===== config.mk =====
export PLATFORM = ihp-sg13g2
export DESIGN_NAME = uart_stream_link
export DESIGN_NICKNAME = d
export VERILOG_FILES = /design/src/rtl/uart_stream_pkg.sv /design/src/rtl/sync_fifo.sv /design/src/rtl/uart_stream_link.sv
export SDC_FILE = /design/constraint.sdc
export NUM_CORES = 1
export LEC_CHECK = 0
export ABC_AREA = 1
export BUFFER_PORTS_ARGS = -buffer_cell sg13g2_buf_2
export CAP_MARGIN = 15
export CORE_UTILIZATION = 35
export CTS_BUF_LIST = sg13g2_buf_4
export DETAILED_ROUTE_END_ITERATION = 7
export SLEW_MARGIN = 5
export SYNTH_ARGS = -nofsm -noshare
export SYNTH_HDL_FRONTEND = slang
export SYNTH_SLANG_ARGS = --single-unit

===== constraint.sdc =====
create_clock -name clk -period 1.49 [get_ports clk]
set_clock_uncertainty 0.05 [all_clocks]
set_input_delay 0.447 -clock clk [delete_from_list [all_inputs] [get_ports clk]]
set_output_delay 0.447 -clock clk [all_outputs]
set_load 0.005 [all_outputs]

===== src/rtl/uart_stream_pkg.sv =====
// Shared types and helpers for the buffered UART stream link.
// Used by uart_stream_link and sync_fifo.
package uart_stream_pkg;

  typedef enum logic [2:0] {
    IDLE,
    START,
    DATA,
    PARITY,
    STOP
  } uart_state_t;

  // One extra MSB distinguishes full from empty when the index bits match.
  function automatic int ptr_width(input int depth);
    return $clog2(depth) + 1;
  endfunction

endpackage


===== src/rtl/sync_fifo.sv =====
// First-word-fall-through synchronous FIFO with wrap-bit pointers.
// rd_data reads as zero while the FIFO is empty.
module sync_fifo
  import uart_stream_pkg::*;
#(
  parameter int WIDTH = 8,
  parameter int DEPTH = 16
) (
  input  logic             clk,
  input  logic             rst,
  input  logic             push,
  input  logic [WIDTH-1:0] wr_data,
  input  logic             pop,
  output logic [WIDTH-1:0] rd_data,
  output logic             full,
  output logic             empty
);

  localparam int PW = ptr_width(DEPTH);
  localparam int AW = PW - 1;

  logic [WIDTH-1:0] mem [DEPTH];
  logic [PW-1:0]    wr_ptr;
  logic [PW-1:0]    rd_ptr;
  logic             do_push;
  logic             do_pop;

  assign full    = (wr_ptr[PW-1] != rd_ptr[PW-1]) && (wr_ptr[AW-1:0] == rd_ptr[AW-1:0]);
  assign empty   = (wr_ptr == rd_ptr);
  assign do_push = push && !full;
  assign do_pop  = pop && !empty;
  assign rd_data = empty ? '0 : mem[rd_ptr[AW-1:0]];

  always_ff @(posedge clk) begin
    if (rst) begin
      wr_ptr <= '0;
      rd_ptr <= '0;
    end else begin
      if (do_push) wr_ptr <= wr_ptr + PW'(1);
      if (do_pop)  rd_ptr <= rd_ptr + PW'(1);
    end
  end

  always_ff @(posedge clk) begin
    if (do_push) mem[wr_ptr[AW-1:0]] <= wr_data;
  end

endmodule


===== src/rtl/uart_stream_link.sv =====
// Buffered UART transceiver: serial pins to valid/ready byte streams.
// Define UART_STREAM_PARITY_EN to add an even-parity bit in both directions.
module uart_stream_link
  import uart_stream_pkg::*;
#(
  parameter int CLKS_PER_BIT = 104,
  parameter int DATA_BITS    = 8,
  parameter int STOP_BITS    = 1,
  parameter int FIFO_DEPTH   = 16
) (
  input  logic                 clk,
  input  logic                 rst,
  input  logic                 uart_rx,
  output logic                 uart_tx,
  output logic [DATA_BITS-1:0] rx_data,
  output logic                 rx_valid,
  input  logic                 rx_ready,
  input  logic [DATA_BITS-1:0] tx_data,
  input  logic                 tx_valid,
  output logic                 tx_ready,
  output logic                 tx_busy,
  output logic                 rx_frame_err,
  output logic                 rx_overrun,
  output logic                 rx_parity_err
);

  localparam int CW = $clog2(STOP_BITS * CLKS_PER_BIT + 1);
  localparam int BW = $clog2(DATA_BITS);
`ifdef UART_STREAM_PARITY_EN
  localparam uart_state_t AFTER_DATA = PARITY;
`else
  localparam uart_state_t AFTER_DATA = STOP;
`endif

  // ---------------- RX ----------------
  logic                 rx_s1, rx_s2, rx_prev;
  uart_state_t          rx_state, rx_next;
  logic [CW-1:0]        rx_cnt;
  logic [BW-1:0]        rx_bit;
  logic [DATA_BITS-1:0] rx_shift;
  logic                 rx_tick, rx_fall, rx_par_bad, rx_push, rx_full, rx_empty;

  assign rx_tick = (rx_cnt == CW'(1));
  assign rx_fall = rx_prev && !rx_s2;

  always_ff @(posedge clk) begin
    if (rst) begin
      rx_s1   <= 1'b1;
      rx_s2   <= 1'b1;
      rx_prev <= 1'b1;
    end else begin
      rx_s1   <= uart_rx;
      rx_s2   <= rx_s1;
      rx_prev <= rx_s2;
    end
  end

  always_ff @(posedge clk) begin
    if (rst) rx_state <= IDLE;
    else     rx_state <= rx_next;
  end

  // A frame error returns to IDLE while the line is still low; IDLE only
  // re-arms on a fresh falling edge, so it waits for the line to go high.
  always_comb begin
    rx_next = rx_state;
    case (rx_state)
      IDLE:    if (rx_fall) rx_next = START;
      START:   if (rx_tick) rx_next = rx_s2 ? IDLE : DATA;
      DATA:    if (rx_tick && rx_bit == BW'(DATA_BITS - 1)) rx_next = AFTER_DATA;
      PARITY:  if (rx_tick) rx_next = STOP;
      STOP:    if (rx_tick) rx_next = IDLE;
      default: rx_next = IDLE;
    endcase
  end

`ifdef UART_STREAM_PARITY_EN
  logic rx_par;
  assign rx_par_bad = (rx_par != ^rx_shift);
`else
  assign rx_par_bad = 1'b0;
`endif

  always_ff @(posedge clk) begin
    if (rst) begin
      rx_cnt   <= '0;
      rx_bit   <= '0;
      rx_shift <= '0;
`ifdef UART_STREAM_PARITY_EN
      rx_par   <= 1'b0;
`endif
    end else if (rx_state == IDLE) begin
      rx_cnt <= CW'(CLKS_PER_BIT / 2);
      rx_bit <= '0;
    end else if (rx_tick) begin
      rx_cnt <= CW'(CLKS_PER_BIT);
      if (rx_state == DATA) begin
        rx_shift <= {rx_s2, rx_shift[DATA_BITS-1:1]};
        rx_bit   <= rx_bit + BW'(1);
      end
`ifdef UART_STREAM_PARITY_EN
      if (rx_state == PARITY) rx_par <= rx_s2;
`endif
    end else begin
      rx_cnt <= rx_cnt - CW'(1);
    end
  end

  always_comb begin
    rx_push       = 1'b0;
    rx_frame_err  = 1'b0;
    rx_parity_err = 1'b0;
    if (rx_state == STOP && rx_tick) begin
      if (!rx_s2)          rx_frame_err  = 1'b1;
      else if (rx_par_bad) rx_parity_err = 1'b1;
      else                 rx_push       = 1'b1;
    end
    rx_overrun = rx_push && rx_full;
  end

  sync_fifo #(.WIDTH(DATA_BITS), .DEPTH(FIFO_DEPTH)) u_rx_fifo (
    .clk     (clk),
    .rst     (rst),
    .push    (rx_push),
    .wr_data (rx_shift),
    .pop     (rx_valid && rx_ready),
    .rd_data (rx_data),
    .full    (rx_full),
    .empty   (rx_empty)
  );

  assign rx_valid = !rx_empty;

  // ---------------- TX ----------------
  uart_state_t          tx_state, tx_next;
  logic [CW-1:0]        tx_cnt;
  logic [BW-1:0]        tx_bit;
  logic [DATA_BITS-1:0] tx_shift, tx_head;
  logic                 tx_done, tx_pop, tx_full, tx_empty;

  assign tx_done = (tx_cnt == '0);

  always_ff @(posedge clk) begin
    if (rst) tx_state <= IDLE;
    else     tx_state <= tx_next;
  end

  always_comb begin
    tx_next = tx_state;
    case (tx_state)
      IDLE:    if (!tx_empty) tx_next = START;
      START:   if (tx_done) tx_next = DATA;
      DATA:    if (tx_done && tx_bit == BW'(DATA_BITS - 1)) tx_next = AFTER_DATA;
      PARITY:  if (tx_done) tx_next = STOP;
      STOP:    if (tx_done) tx_next = tx_empty ? IDLE : START;
      default: tx_next = IDLE;
    endcase
  end

`ifdef UART_STREAM_PARITY_EN
  logic tx_par;
`endif

  always_ff @(posedge clk) begin
    if (rst) begin
      tx_cnt   <= '0;
      tx_bit   <= '0;
      tx_shift <= '0;
`ifdef UART_STREAM_PARITY_EN
      tx_par   <= 1'b0;
`endif
    end else if (tx_pop) begin
      tx_shift <= tx_head;
      tx_cnt   <= CW'(CLKS_PER_BIT - 1);
      tx_bit   <= '0;
`ifdef UART_STREAM_PARITY_EN
      tx_par   <= ^tx_head;
`endif
    end else if (tx_state != IDLE) begin
      if (tx_done) begin
        tx_cnt <= (tx_next == STOP) ? CW'(STOP_BITS * CLKS_PER_BIT - 1) : CW'(CLKS_PER_BIT - 1);
        if (tx_state == DATA) begin
          tx_shift <= {1'b0, tx_shift[DATA_BITS-1:1]};
          tx_bit   <= tx_bit + BW'(1);
        end
      end else begin
        tx_cnt <= tx_cnt - CW'(1);
      end
    end
  end

  // Popping at the end of STOP starts the next frame with no idle gap.
  always_comb begin
    tx_pop  = 1'b0;
    uart_tx = 1'b1;
    case (tx_state)
      IDLE:    tx_pop = !tx_empty;
      START:   uart_tx = 1'b0;
      DATA:    uart_tx = tx_shift[0];
`ifdef UART_STREAM_PARITY_EN
      PARITY:  uart_tx = tx_par;
`endif
      STOP:    tx_pop = tx_done && !tx_empty;
      default: uart_tx = 1'b1;
    endcase
  end

  sync_fifo #(.WIDTH(DATA_BITS), .DEPTH(FIFO_DEPTH)) u_tx_fifo (
    .clk     (clk),
    .rst     (rst),
    .push    (tx_valid && tx_ready),
    .wr_data (tx_data),
    .pop     (tx_pop),
    .rd_data (tx_head),
    .full    (tx_full),
    .empty   (tx_empty)
  );

  assign tx_ready = !tx_full;
  assign tx_busy  = (tx_state != IDLE) || !tx_empty;

endmodule


==> qor.yml, run 1 <==
global_route:
  grt_pass1_vias: 14540
  grt_antenna_before_repair: 0
  overflow: 0
  grt_max_degree: 17
  grt_pass1_wl_mm: 94.26
  grt_usage_pct: 7.177
cells_and_area:
  fin_nets: 2650
  syn_to_final_growth_pct: 24.14
  multi_input_area_sq_um: 12690
  drive_above_1_share_pct: 20.57
  seqCellArea_sq_um: 16160
  fillers: 5249
  antenna_cells: 0
clock_tree:
  clk_latency_ps: 460
  root_buffer: "buf_4"
  cts_sinks: 329
  numCtsBuffers: 79
  cts.path.max_buffers: 3
  tritoncts: "built"
  htreeDepth: 4
  clk_pin_slew_ps: 40
drt:
  routed_via_density: 5.501
  postRouteAntennaNets: 0
  wire_per_inst_um: 22.96
  dr_wl_metal4_mm: 2.433
  wl_metal3_mm: 26.33
  drtIter0Drc: 738
  drc: 0
  wl_metal2_mm: 32.46
  drt_wl_total_mm: 61.27
  firstDrtPassIters: 5
  vias: 14680
critical_path:
  regToRegEndpoint: "u_rx_fifo.mem[6][1]$_DFFE_PP_"
  crit_required_ps: 990
  cpPeakStageDelay_ps: 230
  path_max_fanout: 8
  worstSetupEndpointType: "output pin"
  path_buf_inv: 4
  cpMaxStageDelayCell: "dfrbpq_2"
  crit_end: "rx_data[4]"
  crit_family: "buffers and inverters"
  ff2ff_setup_slack_ps: 20
  path_cells: "buf_8 > buf_4 > buf_4 > a21oi_1 > o21ai_1 > nand3_1 > nand3_1 > and3_1 > buf_2"
  cp_data_arrival_time_ps: 1500
  path_class: "register to output pin"
  r2r_start: "rx_cnt[2]$_SDFF_PP0_"
  start_kind: "register"
  r2r_cells: 14
  path_depth: 9
logic_synthesis:
  synth_comb_area_leader: "simple AND/OR/NAND/NOR gates"
  syn-cell-area_sq_um: 30600
  synth_compound_area_share_pct: 10.17
  synth-seq-cells: 329
  yosysUniqueCellTypes: 31
  netlist.top_cell.by_area: "dfrbpq_1"
  ys_warn_count: 1
  avgSynthCellArea_sq_um: 15.28
  yosys.area_share.xor_xnor_pct: 0.9963
  synth_top_area_share_pct: 52.68
  synth-simple-area-share_pct: 28.44
  yosysSeqAreaShare_pct: 52.68
  synth_cells: 2002
  synthTopCellsByArea: "dfrbpq_1 53%, nand2_1 13%, nand3_1 6.7%, o21ai_1 5.3%, a21oi_1 3.8%"
  muxShareOfSynthArea_pct: 0
sta:
  post-route-period-util_pct: 134.2
  maxSlewViolCount: 0
  fanout_violations: 1
  relSlewSlack_pct: 87.64
  tightest_slew_ps: 310.0
  fmax_ghz: 0.5002
  worst_slack_ps: -509.1
  rsz0062_at_grt: "true"
  setup_violations: 13
  period_minus_slack_ps: 1999
  hold_viol: 0
  setup_tns_ps: -5050
floorplanning:
  initial_core_util_pct: 35.61
  coreArea_sq_um: 85920
  die_area_sq_um: 109300
  taps: 0
  die_h_um: 330.7
  die_w_um: 330.7
  io_pins: 28
  rows: 77
power:
  pwr_density_cell_nw_per_um2: 522.2
  ir_drop_uv: 11450
  leakagePower_nw: 3173
min_path:
  min_from: "uart_rx"
  min_path_type: "primary input to register"
run_status:
  status: "finished, violations left"
  violations: "fanout limit, setup timing"
run:
  maxCapViolations: 0
place:
  gp_congestion: 0.4729
  io_buffers: 26
  dp_slack_ps: -191.3
  hpwl_mm: 45.33
per-stage QoR:
step | utilization (%) | hold slack (ps) | instances | cell area (sq um) | power (mW)
floorplan | - | 202.6 | 2330 | 32980 | 14.73
global placement | 39.66 | 208.6 | 2469 | 34080 | 15.41
detailed placement | 39.67 | 210.3 | 2470 | 34080 | 15.49
CTS | 41.95 | 80.00 | 2608 | 36050 | 19.82
global route | 44.21 | 50.73 | 2669 | 37980 | 20.65
finish | 44.21 | 109.8 | 2669 | 37980 | 19.83
worst reg2reg max path: stages, from the launching register on:
cell and delay, ps:
dfrbpq_1 200, nor4_2 180, nand2_2 110, inv_4 40
nand2_2 50, nor2_2 60, nand2_2 70, buf_8 90
nor2_2 60, buf_8 100, buf_16 80, nand2_2 60
buf_2 110, nand2_1 40, nand2_1 50
cell usage in the layout (no fill, tap or decap):
cell type | netlist | layout
tiehi | 1 | 329
nor2_1 | 84 | 77
a22oi_1 | 1 | 1
nor4_2 | 1 | 1
o21ai_1 | 178 | 178
or2_1 | 1 | 1
buf_8 | 34 | 83
buf_1 | 87 | 151
buf_4 | 8 | 113
tielo | 1 | 1
nor2b_2 | 2 | 6
buf_16 | 0 | 6
a21oi_2 | 0 | 4
and2_2 | 0 | 1
and3_1 | 7 | 7
xor2_1 | 4 | 4
and2_1 | 4 | 3
nor2b_1 | 14 | 10
nand2b_1 | 34 | 34
dfrbpq_2 | 0 | 22
nand3b_1 | 20 | 20
nand3_1 | 227 | 227
nand2_2 | 49 | 158
nor2_2 | 7 | 14
a21oi_1 | 127 | 123
inv_1 | 116 | 128
xnor2_1 | 17 | 17
nand2_1 | 551 | 442
a221oi_1 | 23 | 23
dfrbpq_1 | 329 | 307
inv_4 | 3 | 8
buf_2 | 13 | 96
nor3_2 | 5 | 20
inv_2 | 2 | 17
nor3_1 | 52 | 37
how the worst min path moves through the flow:
| stage | to | slack, ps | cells past startpoint |
|---|---|---|---|
| 2_1_floorplan | rx_s2$_SDFF_PP1_ | 200 | 1 |
| 3_3_place_gp | rx_s2$_SDFF_PP1_ | 210 | 1 |
| 3_5_place_dp | rx_s2$_SDFF_PP1_ | 210 | 1 |
| 4_1_cts | rx_s1$_SDFF_PP1_ | 80 | 2 |
| 5_1_grt | rx_s1$_SDFF_PP1_ | 50 | 2 |
| 6_report | rx_s1$_SDFF_PP1_ | 110 | 2 |
synthesized netlist by cell type, drive strengths merged:
| master | n |
|---|---|
| nand2 | 600 |
| dfrbpq | 329 |
| nand3 | 227 |
| o21ai | 178 |
| buf | 142 |
| a21oi | 127 |
| inv | 121 |
| nor2 | 91 |
| nor3 | 57 |
| nand2b | 34 |
| a221oi | 23 |
| nand3b | 20 |
| xnor2 | 17 |
| nor2b | 16 |
| and3 | 7 |
| and2 | 4 |
| xor2 | 4 |
| a22oi | 1 |
| nor4 | 1 |
| or2 | 1 |
| tiehi | 1 |
| tielo | 1 |
per-layer routing:
layer   share of wire (%)  vias up  global-route usage [%]
Metal1                  -     7814                       -
Metal2                 53     6506                   17.35
Metal3                 43      354                   11.60
Metal4                4.0        7                  0.2908
Metal5              0.083        -                       0
flip-flops by register name, summed over array words and instances (netlist names), 3 cells and up, named ones only:
register          cells
rx_state              3
tx_shift              8
u_tx_fifo.mem       128
rx_shift              8
u_rx_fifo.wr_ptr      5
rx_cnt                7
u_rx_fifo.rd_ptr      5
u_rx_fifo.mem       128
tx_state              3
u_tx_fifo.wr_ptr      5
tx_cnt                7
u_tx_fifo.rd_ptr      5
tx_bit                3
rx_bit                3
cell families after synthesis:
family,Yosys count
flops,329
other cells,2
xor+xnor,21
simple gates,1058
buf+inv,263
compound gates,329
what timing repair did:
action / 4_1_cts / 5_1_grt
setup endpoints to repair: 47 / 296
resized for setup: 85 / 240
hold buffers: 0 / 0
pin swaps: 26 / 47
setup buffers: 26 / 70
layout make-up:
type,instances,area share (%)
flip-flops and latches,329,42.54
inverters,121,1.858
clock buffers,81,3.095
clock inverters,32,0.5302
repair buffers,368,12.27
tie cells,330,6.306
multi-input cells,1408,33.40
power breakdown:
group	internal (mW)	switching, mW
registers	12.8	0.262
clock network	2.08	2.25
logic	0.935	1.55
total	15.8	4.07
No activity file was read; power rests on OpenSTA's default activity.
==> inputs of run 2 (changes only) <==
--- a/config.mk
+++ b/config.mk
@@ -11,6 +11,7 @@
 export CORE_UTILIZATION = 35
 export CTS_BUF_LIST = sg13g2_buf_4
 export DETAILED_ROUTE_END_ITERATION = 7
+export MAX_ROUTING_LAYER = Metal4
 export SLEW_MARGIN = 5
 export SYNTH_ARGS = -nofsm -noshare
 export SYNTH_HDL_FRONTEND = slang
==> qor.yml, run 2 (synthesis results as in run 1) <==
run_status:
  status: "finished, violations left"
  violations: "fanout limit, setup timing"
critical_path:
  crit_required_ps: 990
  worstSetupEndpointType: "output pin"
  ff2ff_setup_slack_ps: 20
  regToRegEndpoint: "u_tx_fifo.mem[11][7]$_DFFE_PP_"
  r2r_start: "u_tx_fifo.rd_ptr[2]$_SDFFE_PP0P_"
  r2r_cells: 12
  start_kind: "register"
  path_max_fanout: 8
  cp_data_arrival_time_ps: 1490
  crit_end: "rx_data[4]"
  path_class: "register to output pin"
clock_tree:
  clk_latency_ps: 460
  htreeDepth: 4
  clk_pin_slew_ps: 40
  tritoncts: "built"
  cts.path.max_buffers: 3
  root_buffer: "buf_4"
  numCtsBuffers: 79
  cts_sinks: 329
power:
  ir_drop_uv: 13030
  leakagePower_nw: 3174
  pwr_density_cell_nw_per_um2: 523.2
drt:
  dr_wl_metal4_mm: 2.583
  drt_wl_total_mm: 61.37
  wl_metal3_mm: 26.47
  routed_via_density: 5.538
  firstDrtPassIters: 5
  drc: 0
  wl_metal2_mm: 32.32
  postRouteAntennaNets: 0
  drtIter0Drc: 848
  wire_per_inst_um: 23.01
  vias: 14770
sta:
  rsz0062_at_grt: "true"
  holdWs_ps: 113.0
  hold_viol: 0
  worst_slack_ps: -501.2
  fanout_violations: 1
  tightest_slew_ps: 308.7
  fmax_ghz: 0.5022
  setup_violations: 13
  post-route-period-util_pct: 133.6
  relSlewSlack_pct: 87.69
  period_minus_slack_ps: 1991
  maxSlewViolCount: 0
floorplanning:
  die_h_um: 330.7
  io_pins: 28
  initial_core_util_pct: 35.61
  die_w_um: 330.7
  taps: 0
  coreArea_sq_um: 85920
  die_area_sq_um: 109300
  rows: 77
place:
  post_dp_cell_area_sq_um: 34080
  hpwl_mm: 45.33
  dp_slack_ps: -191.3
  io_buffers: 26
  gp_congestion: 0.5810
  placed_cells: 2470
cells_and_area:
  stdcell_count: 2667
  drive_above_1_share_pct: 20.51
  syn_to_final_growth_pct: 23.89
  fin_util_pct: 44.12
  layout_common_cells: "437 x nand2_1, 329 x tiehi, 307 x dfrbpq_1"
  antenna_cells: 0
  fin_nets: 2648
  final_common_cell: "nand2_1"
  fin_area_sq_um: 37910
min_path:
  holdPathStages: 2
  min_path_type: "primary input to register"
run:
  maxCapViolations: 0
global_route:
  grt_pass1_wl_mm: 94.46
  grt_antenna_before_repair: 0
  grt_max_degree: 17
  grt_usage_pct: 9.885
  grt_pass1_vias: 14630
  overflow: 0
-- run 2: final cells by class --
| class | count | area, sq um |
|---|---|---|
| Fill cell | 5266 | 48010 |
| Sequential cell | 329 | 16160 |
| Multi-Input combinational cell | 1408 | 12700 |
| Timing Repair Buffer | 366 | 4569 |
| Tie cell | 330 | 2395 |
| Clock buffer | 81 | 1176 |
| Inverter | 121 | 704.0 |
| Clock inverter | 32 | 201.4 |
-- run 2: through the flow --
stage / power [mW] / setup TNS (ps)
after floorplan: 14.73 / 0
after global placement: 15.41 / -777.0
after detailed placement: 15.49 / -2020
after CTS: 19.82 / -7228
after global routing: 20.66 / -15370
final: 19.83 / -4999
-- run 2: where the power goes --
part	internal, mW	switching, mW
Clock	2.08	2.25
Sequential	12.8	0.262
Combinational	0.934	1.55
Total	15.8	4.07
-- run 2: metal layers --
metal,part of all wire [%],track usage [%]
Metal4,4.2,0.2908
Metal3,43,11.60
Metal5,0,-
Metal2,53,17.33
-- run 2: timing repair --
action	CTS	global route
hold endpoints to repair	0	0
resized for setup	85	239
pin swaps	26	47
endpoints found under the setup margin	47	296
setup buffers	26	68
hold buffers	0	0
-- run 2: how the worst min path moves through the flow --
| stage | slack (ps) | to | startpoint |
|---|---|---|---|
| finish | 110 | rx_s1$_SDFF_PP1_ | uart_rx |
| global route | 50 | rx_s1$_SDFF_PP1_ | uart_rx |
| CTS | 80 | rx_s1$_SDFF_PP1_ | uart_rx |
| detailed placement | 210 | rx_s2$_SDFF_PP1_ | rx_s1$_SDFF_PP1_ |
| global placement | 210 | rx_s2$_SDFF_PP1_ | rx_s1$_SDFF_PP1_ |
| floorplan | 200 | rx_s2$_SDFF_PP1_ | rx_s1$_SDFF_PP1_ |
-- run 2: worst max-delay path, cell delays in order, from the launching register on --
cell,delay [ps]
dfrbpq_2,230
buf_8,100
buf_4,110
buf_4,110
a21oi_1,70
o21ai_1,60
nand3_1,100
nand3_1,60
and3_1,130
buf_2,80
==> inputs of run 3 (changes only) <==
--- a/config.mk
+++ b/config.mk
@@ -12,6 +12,7 @@
 export CTS_BUF_LIST = sg13g2_buf_4
 export DETAILED_ROUTE_END_ITERATION = 7
 export MAX_ROUTING_LAYER = Metal4
+export SETUP_SLACK_MARGIN = 0.15
 export SLEW_MARGIN = 5
 export SYNTH_ARGS = -nofsm -noshare
 export SYNTH_HDL_FRONTEND = slang
==> qor.yml, run 3 (synthesis results as in run 1) <==
critical_path:
  regToRegEndpoint: "u_rx_fifo.mem[9][7]$_DFFE_PP_"
  path_cells: "buf_8 > buf_16 > buf_4 > a21oi_2 > o21ai_1 > nand3_1 > nand3_1 > and3_1 > buf_2"
  cpMaxStageDelayCell: "dfrbpq_2"
  r2r_cells: 12
  ff2ff_setup_slack_ps: -20
  worstSetupEndpointType: "output pin"
  crit_required_ps: 990
  start_kind: "register"
  timing.critical_path.mode_cell: "nand3_1"
  path_max_fanout: 5
  r2r_start: "rx_cnt[1]$_SDFF_PP0_"
  cp_data_arrival_time_ps: 1500
  cpPeakStageDelay_ps: 250
  path_class: "register to output pin"
global_route:
  grt_max_degree: 17
  grt_pass1_wl_mm: 96.14
  grt_usage_pct: 10.12
  grt_pass1_vias: 14940
  grt_antenna_before_repair: 0
  overflow: 0
power:
  pwr_density_cell_nw_per_um2: 505.0
  sw_frac_of_total_pct: 20.95
  ir_drop_uv: 10750
  switching_power_mw: 4.248
  leakagePower_nw: 3108
  pwr-share-clk_pct: 21.7
  pwr-share-seq_pct: 64.2
  power.share.combinational_pct: 14.0
  p_int_mw: 16.02
place:
  gp_congestion: 0.5729
  hpwl_mm: 45.85
  io_buffers: 26
cells_and_area:
  layout_common_cells: "329 x tiehi, 303 x dfrbpq_1, 300 x nand2_1, 300 x nand2_2, 227 x nand3_1"
  fin_nets: 2693
  fillers: 5037
  final_common_cell: "tiehi"
  syn_to_final_growth_pct: 31.23
  drive_above_1_share_pct: 28.63
  antenna_cells: 0
floorplanning:
  io_pins: 28
  coreArea_sq_um: 85920
  initial_core_util_pct: 35.61
  die_w_um: 330.7
  die_h_um: 330.7
  die_area_sq_um: 109300
  rows: 77
  taps: 0
drt:
  drtIter0Drc: 751
  firstDrtPassIters: 5
  drt_wl_total_mm: 63.23
  postRouteAntennaNets: 0
  vias: 14790
  routed_via_density: 5.444
  wire_per_inst_um: 23.27
  drc: 0
sta:
  fmax_ghz: 0.5010
  setup_violations: 42
  period_minus_slack_ps: 1996
  hold_viol: 0
  post-route-period-util_pct: 134.0
  worst_slack_ps: -505.9
  holdWs_ps: 127.0
  fanout_violations: 1
  rsz0062_at_grt: "true"
  setup_tns_ps: -5461
  maxSlewViolCount: 0
  relSlewSlack_pct: 88.97
  tightest_slew_ps: 276.5
run_status:
  status: "finished, violations left"
  violations: "fanout limit, setup timing"
run:
  maxCapViolations: 0
min_path:
  min_path_type: "primary input to register"
  holdPathStages: 2
  min_from: "uart_rx"
  hold_end: "rx_s1$_SDFF_PP1_"
clock_tree:
  numCtsBuffers: 79
  htreeDepth: 4
  cts.path.max_buffers: 3
  root_buffer: "buf_4"
  cts_sinks: 329
  clk_latency_ps: 480
  holdBufCountCts: 0
  clk_pin_slew_ps: 50
  tritoncts: "built"
run 3: per-stage QoR:
stage / setup slack, ps / utilization, % / total power [mW] / area, sq um / std cells
floorplan: 154.5 / - / 14.73 / 33020 / 2330
global placement: -47.35 / 39.62 / 15.42 / 34040 / 2477
detailed placement: -123.1 / 39.62 / 15.49 / 34040 / 2477
CTS: -527.1 / 43.37 / 19.92 / 37260 / 2653
global route: -645.3 / 46.73 / 21.09 / 40150 / 2717
finish: -505.9 / 46.73 / 20.28 / 40150 / 2717
run 3: what timing repair did:
item,4_1_cts,5_1_grt
gates cloned,0,0
pin swaps,50,121
endpoints found under the setup margin,199,305
gates resized for setup,240,411
setup buffers,58,64
run 3: worst max-delay path by stage:
stage,slack [ps],cells after the start,to,start
after floorplan,150,7,rx_data[2],register
after global placement,-50,7,rx_data[7],register
after detailed placement,-120,7,rx_data[7],register
after CTS,-530,8,rx_data[5],register
after global routing,-650,9,rx_data[4],register
final,-510,9,rx_data[4],register
run 3: final cells by class:
class	instances	area (sq um)	area share [%]
tie	330	2395	5.965
clock buffer	81	1176	2.928
inverter	121	731.2	1.821
timing repair buffer	411	5993	14.93
multi-input combinational	1408	13450	33.51
sequential	329	16160	40.26
clock inverter	37	237.7	0.5920
run 3: critical path, delay by kind of cell (launching register included):
| kind | cells | cell delay, ps |
|---|---|---|
| compound gates | 2 | 100 |
| buf+inv | 4 | 360 |
| simple gates | 3 | 330 |
| flops | 1 | 250 |
run 3: power by group through the flow:
| stage | Combinational [mW] | Sequential, mW | Clock [mW] |
|---|---|---|---|
| 3_3_place_gp | 2.30 | 13.1 | 0 |
| 4_1_cts | 2.47 | 13.0 | 4.45 |
| 6_report | 2.85 | 13.0 | 4.41 |
| 2_1_floorplan | 1.67 | 13.1 | 0 |
| 3_5_place_dp | 2.34 | 13.1 | 0 |
| 5_1_grt | 3.17 | 13.1 | 4.86 |
run 3: metal layers:
layer | share of wire, % | GRT usage, % | wire [um] | up-vias
Metal2 | 54 | 17.82 | 34190 | 6569
Metal5 | 0 | - | 0 | -
Metal4 | 3.5 | 0.3334 | 2201 | 0
Metal1 | - | - | - | 7908
Metal3 | 42 | 11.78 | 26830 | 314
